### src/rtl/atm_pin_entry.sv
// rtl/atm_pin_entry.sv - keypad PIN collector with verdict handshake and lockout
// Optional inactivity timeout enabled by defining KEYPAD_TIMEOUT_EN.
module atm_pin_entry #(
  parameter int MIN_DIGITS     = 4,
  parameter int MAX_DIGITS     = 5,
  parameter int MAX_ATTEMPTS   = 3,
  parameter int TIMEOUT_CYCLES = 1000
) (
  input  logic        clk,
  input  logic        rst,
  input  logic        card,
  input  logic        key_valid,
  input  logic [3:0]  key_code,
  input  logic        pin_ack,
  input  logic        auth_ok,
  input  logic        auth_fail,
  input  logic        svc_unlock,
  output logic [16:0] pin_value,
  output logic        pin_valid,
  output logic [2:0]  digit_count,
  output logic [2:0]  attempts,
  output logic        entry_err,
  output logic        authed,
  output logic        locked,
  output logic        timeout
);

  typedef enum logic [2:0] {IDLE, ENTRY, PRESENT, WAIT_RES, AUTHED, LOCKED} state_t;

  localparam logic [2:0] MIN_CNT = 3'(MIN_DIGITS);
  localparam logic [2:0] MAX_CNT = 3'(MAX_DIGITS);
  localparam logic [2:0] MAX_ATT = 3'(MAX_ATTEMPTS);

  state_t      state_q, state_d;
  logic [16:0] acc_q, acc_d;
  logic [16:0] pin_q, pin_d;
  logic [2:0]  cnt_q, cnt_d;
  logic [2:0]  att_q, att_d;
  logic        err_q, err_d;
  logic        tmo_q, tmo_d;
  logic        is_digit;
  logic [2:0]  att_inc;

`ifdef KEYPAD_TIMEOUT_EN
  logic [31:0] tmr_q, tmr_d;
  logic        key_hit;
  assign key_hit = key_valid && (is_digit || key_code == 4'hA || key_code == 4'hE);
`endif

  assign is_digit = key_code <= 4'd9;
  assign att_inc  = att_q + 3'd1;

  always_comb begin
    state_d = state_q;
    acc_d   = acc_q;
    pin_d   = pin_q;
    cnt_d   = cnt_q;
    att_d   = att_q;
    err_d   = 1'b0;
    tmo_d   = 1'b0;
`ifdef KEYPAD_TIMEOUT_EN
    tmr_d   = 32'd0;
`endif
    case (state_q)
      IDLE: begin
        if (card) begin
          state_d = ENTRY;
          acc_d   = 17'd0;
          cnt_d   = 3'd0;
        end
      end
      ENTRY: begin
        if (key_valid && is_digit) begin
          if (cnt_q < MAX_CNT) begin
            acc_d = (acc_q << 3) + (acc_q << 1) + {13'd0, key_code};
            cnt_d = cnt_q + 3'd1;
          end
        end else if (key_valid && key_code == 4'hA) begin
          acc_d = 17'd0;
          cnt_d = 3'd0;
        end else if (key_valid && key_code == 4'hE) begin
          if (cnt_q >= MIN_CNT) begin
            pin_d   = acc_q;
            state_d = PRESENT;
          end else begin
            err_d = 1'b1;
            acc_d = 17'd0;
            cnt_d = 3'd0;
          end
        end
`ifdef KEYPAD_TIMEOUT_EN
        if (cnt_q != 3'd0 && !key_hit) begin
          if (tmr_q == 32'(TIMEOUT_CYCLES - 1)) begin
            tmo_d = 1'b1;
            acc_d = 17'd0;
            cnt_d = 3'd0;
          end else begin
            tmr_d = tmr_q + 32'd1;
          end
        end
`endif
      end
      PRESENT: begin
        if (pin_ack) begin
          state_d = WAIT_RES;
          acc_d   = 17'd0;
          cnt_d   = 3'd0;
        end
      end
      WAIT_RES: begin
        // A simultaneous ok/fail is treated as a failure.
        if (auth_fail) begin
          att_d   = att_inc;
          state_d = (att_inc == MAX_ATT) ? LOCKED : ENTRY;
        end else if (auth_ok) begin
          att_d   = 3'd0;
          state_d = AUTHED;
        end
      end
      AUTHED: ;
      LOCKED: begin
        if (svc_unlock) begin
          state_d = IDLE;
          att_d   = 3'd0;
        end
      end
      default: state_d = IDLE;
    endcase
    // Card removal overrides any same-cycle key, ack or verdict.
    if (!card && state_q != IDLE && state_q != LOCKED) begin
      state_d = IDLE;
      acc_d   = 17'd0;
      cnt_d   = 3'd0;
      att_d   = 3'd0;
      err_d   = 1'b0;
      tmo_d   = 1'b0;
`ifdef KEYPAD_TIMEOUT_EN
      tmr_d   = 32'd0;
`endif
    end
  end

  always_ff @(posedge clk) begin
    if (!rst) begin
      state_q <= IDLE;
      acc_q   <= 17'd0;
      pin_q   <= 17'd0;
      cnt_q   <= 3'd0;
      att_q   <= 3'd0;
      err_q   <= 1'b0;
      tmo_q   <= 1'b0;
    end else begin
      state_q <= state_d;
      acc_q   <= acc_d;
      pin_q   <= pin_d;
      cnt_q   <= cnt_d;
      att_q   <= att_d;
      err_q   <= err_d;
      tmo_q   <= tmo_d;
    end
  end

`ifdef KEYPAD_TIMEOUT_EN
  always_ff @(posedge clk) begin
    if (!rst) tmr_q <= 32'd0;
    else      tmr_q <= tmr_d;
  end
`endif

  assign pin_value   = pin_q;
  assign pin_valid   = (state_q == PRESENT);
  assign digit_count = cnt_q;
  assign attempts    = att_q;
  assign entry_err   = err_q;
  assign authed      = (state_q == AUTHED);
  assign locked      = (state_q == LOCKED);
  assign timeout     = tmo_q;

endmodule
### config.mk
export PLATFORM = asap7
export DESIGN_NAME = atm_pin_entry
export DESIGN_NICKNAME = d
export VERILOG_FILES = /design/src/rtl/atm_pin_entry.sv
export SDC_FILE = /design/constraint.sdc
export NUM_CORES = 1
export LEC_CHECK = 0
export BUFFER_PORTS_ARGS = -buffer_cell BUFx2_ASAP7_75t_R
export CORE_UTILIZATION = 45
export CORNER = BC
export CTS_CLUSTER_DIAMETER = 8
export DETAILED_ROUTE_END_ITERATION = 6
export PLACE_DENSITY = 0.61
export SLEW_MARGIN = 25
export SYNTH_ARGS = -nofsm -noshare
export SYNTH_HDL_FRONTEND = slang
export SYNTH_SLANG_ARGS = --single-unit
### constraint.sdc
# times in ps, capacitances in fF
create_clock -name clk -period 254 [get_ports clk]
set_input_delay 25.4 -clock clk [delete_from_list [all_inputs] [get_ports clk]]
set_output_delay 25.4 -clock clk [all_outputs]
set_load 3 [all_outputs]
==> flow_summary.json, run 1 <==
{
  "grt_pass1_wl_um": 1938,
  "clk_pin_slew_ps": 22,
  "synth_top_area_share_pct": 22.78,
  "finalClockSkew_ps": 3.035,
  "cts_tree": "built",
  "setup_viol": 0,
  "whs_path_depth": 2,
  "cts_root_buf": "BUFx4",
  "coreArea_um2": 123.1,
  "dr.pass1.iters": 4,
  "slowest_stage": "DFFHQNx1",
  "worstPathRequired_ps": 290,
  "worstReg2RegStart": "acc_q[0]",
  "cts_resized": 0,
  "vias": 4337,
  "drc": 0,
  "path_cells": "FAx1, BUFx3, INVx1, OR4x1, AO221x2, AO21x1, NAND3x1, AO32x1",
  "slew_headroom_pct": 70.47,
  "tightest_slew_ps": 94.50,
  "routedWlPerCell_um": 2.003,
  "overflow": 0,
  "ys_warn_count": 1,
  "m2_usage_pct": 20.42,
  "n_antenna_cell": 0,
  "post_dp_cell_area_um2": 61.09,
  "ir_drop_uv": 5461,
  "first_global_vias": 3885,
  "busiest_layer": "M2",
  "yosysTopAreaCell": "DFFHQNx1",
  "die_h_um": 13.19,
  "cts_htree_levels": 2,
  "max_freq_ghz": 4.155,
  "drive_gt1_share_pct": 42.05,
  "num_rows": 41,
  "numCtsBuffers": 5,
  "ys_seq_area_share_pct": 22.78,
  "grt_max_degree": 23,
  "cpLargestDelayFamily": "compound AO/OA/AOI/OAI gates",
  "avgSynthCellArea_um2": 0.1183,
  "nets": 528,
  "ys_top_cells_by_area": "DFFHQNx1 (23%), AO21x1 (6.8%), OA211x2 (5.0%)",
  "start_util_pct": 45.74,
  "routed_wl_um": 1198,
  "syn2layout_area_growth_pct": 9.888,
  "postCtsSetupBuffers": 0,
  "synth_nets": 489,
  "boundaryPins": 40,
  "cts.sinks": 44,
  "critPathLaunchType": "register",
  "die_x_um": 13.19,
  "maxCapViolations": 0,
  "critPathMaxStageDelay_ps": 47,
  "slew_viol_final": 0,
  "status": "finished clean",
  "finish.instance_area_um2": 61.89,
  "use_m4_pct": 1.627,
  "period_minus_slack_ps": 240.7,
  "vias_per_cell": 7.253,
  "worst_ep_arrival_time_ps": 277,
  "final-hold-violation-count": 0,
  "r2r_setup_slack_ps": 13,
  "clock_path_buffers": 2,
  "critPathKind": "register to register",
  "synth-seq-cells": 44,
  "dieArea_um2": 173.9,
  "leakagePower_uw": 0.04546,
  "drtAntennaViolNets": 0,
  "hold_end": "entry_err",
  "synthesis.area_um2": 56.32,
  "ys_types": 46,
  "io_buffers": 38,
  "synth_cells": 476,
  "clk_latency_ps": 44,
  "fill_cells": 674,
  "gr-usage-m3_pct": 17.03,
  "cts-hold-fix-buffers": 0,
  "powerDensity_nw_per_um2": 7944,
  "holdCritPathClass": "primary input to register",
  "drt_iter0_markers": 105,
  "hold_start": "key_code[2]",
  "rsz0062_at_grt": "no",
  "crit_fanout": 5,
  "timing.critical_path.buf_inv": 2,
  "post-dp-hpwl_um": 946.2,
  "reg2reg_to": "acc_q[11]",
  "period_share_pct": 94.75,
  "setup_tns_ps": 0,
  "end_kind": "register",
  "gp_congestion": 0.5691,
  "track_usage_pct": 8.464,
  "reg2reg_depth": 8
}
-- worst max path at each step --
| stage | startpoint | endpoint | slack (ps) | cells after the start |
|---|---|---|---|---|
| after floorplan | acc_q[2] | acc_q[11] | 12 | 7 |
| after global placement | key_code[3] | acc_q[11] | 10 | 10 |
| after detailed placement | acc_q[0] | acc_q[11] | 8 | 8 |
| after CTS | acc_q[0] | acc_q[11] | 10 | 8 |
| after global routing | acc_q[0] | acc_q[11] | 0.8 | 8 |
| final | acc_q[0] | acc_q[11] | 13 | 8 |
-- cells in the final DEF, fill, tap and decap left out, drive strengths merged, types with 2 or more instances in the layout --
| master | count |
|---|---|
| AND2 | 30 |
| AND3 | 28 |
| AND4 | 6 |
| AO21 | 45 |
| AO211 | 2 |
| AO22 | 5 |
| AO221 | 2 |
| AO32 | 13 |
| AOI21 | 11 |
| AOI22 | 2 |
| BUF | 72 |
| DFFHQN | 44 |
| INV | 58 |
| MAJ | 10 |
| NAND2 | 19 |
| NAND3 | 2 |
| NOR2 | 16 |
| OA21 | 19 |
| OA211 | 24 |
| OA221 | 2 |
| OA31 | 5 |
| OAI21 | 13 |
| OAI22 | 3 |
| OR2 | 13 |
| OR3 | 22 |
| OR4 | 6 |
| XNOR2 | 20 |
| XOR2 | 16 |
-- sequential cells by signal, indices dropped and copies added, names as in the netlist --
register,flops
acc_q,17
pin_value,17
attempts,3
digit_count,3
state_q,3
entry_err,1
-- power by group --
group          leakage (µW)  internal, µW  switching, µW
combinational        0.0376          28.4           41.3
sequential          0.00726           262           2.22
clock              0.000598          62.4           95.8
-- layer usage --
layer	routed length [µm]	up-vias
M7	0	-
M6	0	0
M5	28	0
M4	78	31
M3	588	189
M2	503	2393
M1	-	1724
-- synth_stat cells (all sizes together) --
cell    count
AND2       30
AND3       28
AND4        6
AND5        1
AO21       45
AO211       2
AO22        5
AO221       2
AO31        1
AO32       13
AOI21      11
AOI211      1
AOI22       2
AOI221      1
BUF        34
DFFHQN     44
FA          1
INV        56
MAJ        10
NAND2      19
NAND3       2
NOR2       16
NOR3        1
OA21       19
OA211      24
OA22        1
OA221       2
OA31        5
OAI21      13
OAI22       3
OR2        13
OR3        22
OR4         6
TIELO       1
XNOR2      20
XOR2       16
-- through the flow --
| step | util [%] | setup WS [ps] | instances | hold WS [ps] | power [µW] |
|---|---|---|---|---|---|
| finish | 50.26 | 13.32 | 598 | 6.235 | 491.7 |
| global route | 50.26 | 0.8003 | 598 | 3.247 | 504.0 |
| CTS | 50.26 | 10.07 | 598 | 4.335 | 494.2 |
| detailed placement | 49.61 | 7.594 | 590 | 47.13 | 344.1 |
| global placement | 49.61 | 9.560 | 590 | 47.06 | 344.4 |
| floorplan | - | 11.60 | 476 | 42.34 | 333.2 |
-- kinds of logic (layout without fill, tap and decap cells) --
| group | count (synthesis) | in the layout | share of synthesized area, % |
|---|---|---|---|
| AO/OA/AOI/OAI | 150 | 150 | 31.04 |
| buffers and inverters | 90 | 130 | 9.811 |
| flip-flops | 44 | 44 | 22.78 |
| XOR/XNOR | 36 | 36 | 10.38 |
| adder cells (fa/ha/maj) | 11 | 11 | 2.692 |
| AND/OR/NAND/NOR | 144 | 144 | 23.22 |
| other | 1 | 1 | 0.07766 |
-- area by class of cell --
class	count	area, µm²	share of cell area (%)
multi-input cells	341	37.92	61.27
flip-flops and latches	44	12.83	20.73
repair buffers	66	5.395	8.716
inverters	56	2.508	4.052
well taps	82	2.391	3.863
clock buffers	6	0.6269	1.013
clock inverters	2	0.1750	0.2827
tie cells	1	0.04374	0.07067
No activity file was read; power rests on OpenSTA's default activity.
==> run 2: changes to the inputs <==
--- a/config.mk
+++ b/config.mk
@@ -6,6 +6,7 @@
 export NUM_CORES = 1
 export LEC_CHECK = 0
 export BUFFER_PORTS_ARGS = -buffer_cell BUFx2_ASAP7_75t_R
+export CORE_MARGIN = 1.5
 export CORE_UTILIZATION = 45
 export CORNER = BC
 export CTS_CLUSTER_DIAMETER = 8
==> constraint.sdc (replaced) <==
# times in ps, capacitances in fF
create_clock -name clk -period 254 [get_ports clk]
set_input_delay 50.8 -clock clk [delete_from_list [all_inputs] [get_ports clk]]
set_output_delay 50.8 -clock clk [all_outputs]
set_load 3 [all_outputs]
==> flow_summary.json, run 2 (synthesis results as in run 1) <==
{
  "status": "finished clean",
  "coreArea_um2": 120.1,
  "dr.pass1.iters": 4,
  "cts_tree": "built",
  "cts.sinks": 44,
  "vias": 4280,
  "drt_iter0_markers": 87,
  "holdWs_ps": 30.47,
  "post-dp-hpwl_um": 950.1,
  "cts_resized": 0,
  "critPathKind": "register to register",
  "first_global_vias": 3971,
  "io_buffers": 38,
  "postCtsSetupBuffers": 0,
  "period_share_pct": 95.24,
  "rsz0062_at_grt": "no",
  "numCtsBuffers": 5,
  "final_util_pct": 51.94,
  "nets": 527,
  "final-hold-violation-count": 0,
  "drc": 0,
  "track_usage_pct": 7.544,
  "slew_viol_final": 0,
  "drive_gt1_share_pct": 42.14,
  "grt_max_degree": 23,
  "routedWlPerCell_um": 2.039,
  "cts-hold-fix-buffers": 0,
  "fill_cells": 677,
  "crit_fanout": 11,
  "worst_ep_arrival_time_ps": 278,
  "slew_headroom_pct": 70.68,
  "final_cell_mix": "INVx1 (52), AO21x1 (44), DFFHQNx1 (44), BUFx2 (38), AND2x2 (29)",
  "layout.cells.most_common": "INVx1",
  "n_antenna_cell": 0,
  "ir_drop_uv": 8897,
  "powerDensity_nw_per_um2": 9496,
  "clk_latency_ps": 45,
  "overflow": 0,
  "dieArea_um2": 201.3,
  "maxCapViolations": 0,
  "setup_viol": 0,
  "max_freq_ghz": 4.134,
  "vias_per_cell": 7.193,
  "holdCritPathClass": "primary input to register",
  "cts_root_buf": "BUFx4",
  "routed_wl_um": 1213,
  "num_rows": 40,
  "leakagePower_uw": 0.04604,
  "boundaryPins": 40,
  "syn2layout_area_growth_pct": 10.79,
  "grt_pass1_wl_um": 1972,
  "clk_pin_slew_ps": 22,
  "finalClockSkew_ps": 3.441,
  "drtAntennaViolNets": 0,
  "die_h_um": 14.19,
  "gp_congestion": 0.5433,
  "worstPathRequired_ps": 291,
  "clock_path_buffers": 2,
  "tightest_slew_ps": 93.83,
  "critPathLaunchType": "register",
  "die_x_um": 14.19,
  "period_minus_slack_ps": 241.9,
  "start_util_pct": 46.88,
  "cts_htree_levels": 2,
  "end_kind": "register"
}
[run 2: layer usage]
layer / share of wire, % / track usage, % / vias up / wire length [µm]
M7: 0 / 0 / - / 0
M6: 0 / 0 / 0 / 0
M5: 2.3 / 1.733 / 0 / 28
M4: 5.9 / 1.236 / 32 / 71
M3: 49 / 15.49 / 204 / 600
M2: 42 / 17.99 / 2323 / 511
M1: - / - / 1721 / -
[run 2: critical path: stages, from the launching register on]
cell	delay (ps)
DFFHQNx1	52
INVx1	38
MAJx2	29
AO32x1	30
AO21x1	19
AOI221x1	24
XNOR2x1	22
AO32x1	19
[run 2: final cells by class]
type	count	area [µm²]	area share [%]
multi-input combinational	341	37.92	60.77
sequential	44	12.83	20.56
tap	80	2.333	3.738
clock buffer	8	1.502	2.407
tie	1	0.04374	0.07009
inverter	56	2.522	4.042
timing repair buffer	65	5.249	8.411
[run 2: path summary, 6_finish.rpt]
path / startpoint / to / slack (ps) / cells past startpoint
worst max-delay path: acc_q[5] / acc_q[12] / 12 / 7
worst max register to register: acc_q[5] / acc_q[12] / 12 / 7
worst min-delay path: key_code[2] / entry_err / 30 / 2
worst min register to register: digit_count[2] / entry_err / 48 / 1
[run 2: power breakdown]
part | internal [µW] | total (µW) | switching [µW]
logic | 27.8 | 69.7 | 41.9
registers | 262 | 264 | 1.98
clock network | 161 | 259 | 98.2
total | 450 | 593 | 142
[run 2: stage by stage]
step	setup WS (ps)	power [µW]	area (µm²)	setup TNS, ps	std cells
after floorplan	0.05140	333.3	56.34	0	476
after global placement	-16.95	343.7	60.81	-60.84	586
after detailed placement	-20.20	343.7	60.81	-72.15	586
after CTS	4.763	593.9	62.31	0	594
after global routing	1.472	604.3	62.40	0	595
final	12.10	592.6	62.40	0	595
==> run 3: changes to the inputs <==
--- a/config.mk
+++ b/config.mk
@@ -9,6 +9,7 @@
 export CORE_MARGIN = 1.5
 export CORE_UTILIZATION = 45
 export CORNER = BC
+export CTS_BUF_LIST = BUFx8_ASAP7_75t_R
 export CTS_CLUSTER_DIAMETER = 8
 export DETAILED_ROUTE_END_ITERATION = 6
 export PLACE_DENSITY = 0.61
==> flow_summary.json, run 3 (synthesis results as in run 1) <==
{
  "status": "finished clean",
  "period_minus_slack_ps": 241.9,
  "drt_iter0_markers": 69,
  "overflow": 0,
  "fill_cells": 688,
  "vias": 4282,
  "dieArea_um2": 201.3,
  "finish.instance_area_um2": 62.04,
  "gp_congestion": 0.5433,
  "layout.cells.most_common": "INVx1",
  "p_total_uw": 547.9,
  "drtAntennaViolNets": 0,
  "cts.sinks": 44,
  "first_global_vias": 3982,
  "critPathMaxStageDelay_ps": 46,
  "setup_tns_ps": 0,
  "slew_viol_final": 0,
  "cts_root_buf": "BUFx8",
  "post_dp_cell_area_um2": 60.81,
  "finalClockSkew_ps": 2.890,
  "grt_pass1_wl_um": 1969,
  "leakagePower_uw": 0.04555,
  "n_antenna_cell": 0,
  "drive_gt1_share_pct": 42.02,
  "slowest_stage": "DFFHQNx1",
  "end_kind": "register",
  "routedWlPerCell_um": 2.039,
  "syn2layout_area_growth_pct": 10.15,
  "track_usage_pct": 7.540,
  "rsz0062_at_grt": "no",
  "worstPathRequired_ps": 290,
  "slew_headroom_pct": 70.50,
  "powerDensity_nw_per_um2": 8832,
  "dr.pass1.iters": 4,
  "cts-hold-fix-buffers": 0,
  "clk_latency_ps": 38,
  "vias_per_cell": 7.209,
  "routed_wl_um": 1211,
  "final-hold-violation-count": 0,
  "cts_tree": "built",
  "cts_resized": 0,
  "crit_fanout": 5,
  "numCtsBuffers": 5,
  "coreArea_um2": 120.1,
  "post-dp-hpwl_um": 950.1,
  "drc": 0,
  "maxCapViolations": 0,
  "nets": 526,
  "tightest_slew_ps": 94.40,
  "critPathKind": "register to register",
  "io_buffers": 38,
  "clock_path_buffers": 2,
  "critPathLaunchType": "register",
  "die_x_um": 14.19,
  "r2r_setup_slack_ps": 12,
  "start_util_pct": 46.88,
  "crit_top_cell": "AO21x1",
  "path_cells": "FAx1, BUFx3, INVx1, OR4x1, AO221x2, AO21x1, AO21x1, AO32x1",
  "clk_pin_slew_ps": 15,
  "ir_drop_uv": 6395,
  "holdWs_ps": 38.43,
  "boundaryPins": 40,
  "final_util_pct": 51.64,
  "final_cell_mix": "INVx1 (52), AO21x1 (44), DFFHQNx1 (44), BUFx2 (38), AND2x2 (29)",
  "holdCritPathClass": "primary input to register",
  "max_freq_ghz": 4.134,
  "setup_viol": 0,
  "worst_ep_arrival_time_ps": 278,
  "period_share_pct": 95.25,
  "die_h_um": 14.19,
  "grt_max_degree": 23,
  "cts_htree_levels": 2,
  "postCtsSetupBuffers": 0,
  "num_rows": 40
}
[run 3: routing by layer]
| layer | vias up | GRT usage (%) | wire length [µm] |
|---|---|---|---|
| M6 | 0 | 0 | 0 |
| M2 | 2320 | 17.98 | 509 |
| M1 | 1719 | - | - |
| M5 | 0 | 1.733 | 29 |
| M3 | 212 | 15.45 | 599 |
| M7 | - | 0 | 0 |
| M4 | 31 | 1.296 | 72 |
[run 3: path summary, 6_finish.rpt]
kind | startpoint | to | cells past startpoint
setup reg to reg | acc_q[0] | acc_q[11] | 8
hold reg to reg | digit_count[2] | entry_err | 1
hold / removal | key_code[2] | entry_err | 2
setup / recovery | acc_q[0] | acc_q[11] | 8
[run 3: per-stage QoR]
stage | std cells | worst slack (ps)
after global routing | 594 | 0.6021
after CTS | 594 | 5.477
final | 594 | 12.08
after floorplan | 476 | 0.05140
after global placement | 586 | -16.95
after detailed placement | 586 | -20.20
[run 3: report_power, final]
| group | internal [µW] | switching (µW) |
|---|---|---|
| logic | 27.8 | 41.8 |
| clock network | 112 | 101 |
| registers | 263 | 1.98 |
| total | 403 | 145 |
[run 3: critical path, delay by kind of cell (launching register included)]
kind	cells	cell delay, ps
fa+ha+maj	1	39
compound gates	4	93
simple gates	1	30
buf+inv	2	29
flops	1	46
[run 3: layout make-up]
cell class	count	area (µm²)	share of cell area [%]
Clock buffer	6	1.050	1.692
Clock inverter	2	0.1750	0.2820
Inverter	56	2.522	4.066
Multi-Input combinational cell	341	37.92	61.13
Sequential cell	44	12.83	20.68
Tap cell	80	2.333	3.760
Tie cell	1	0.04374	0.07051
Timing Repair Buffer	64	5.161	8.320
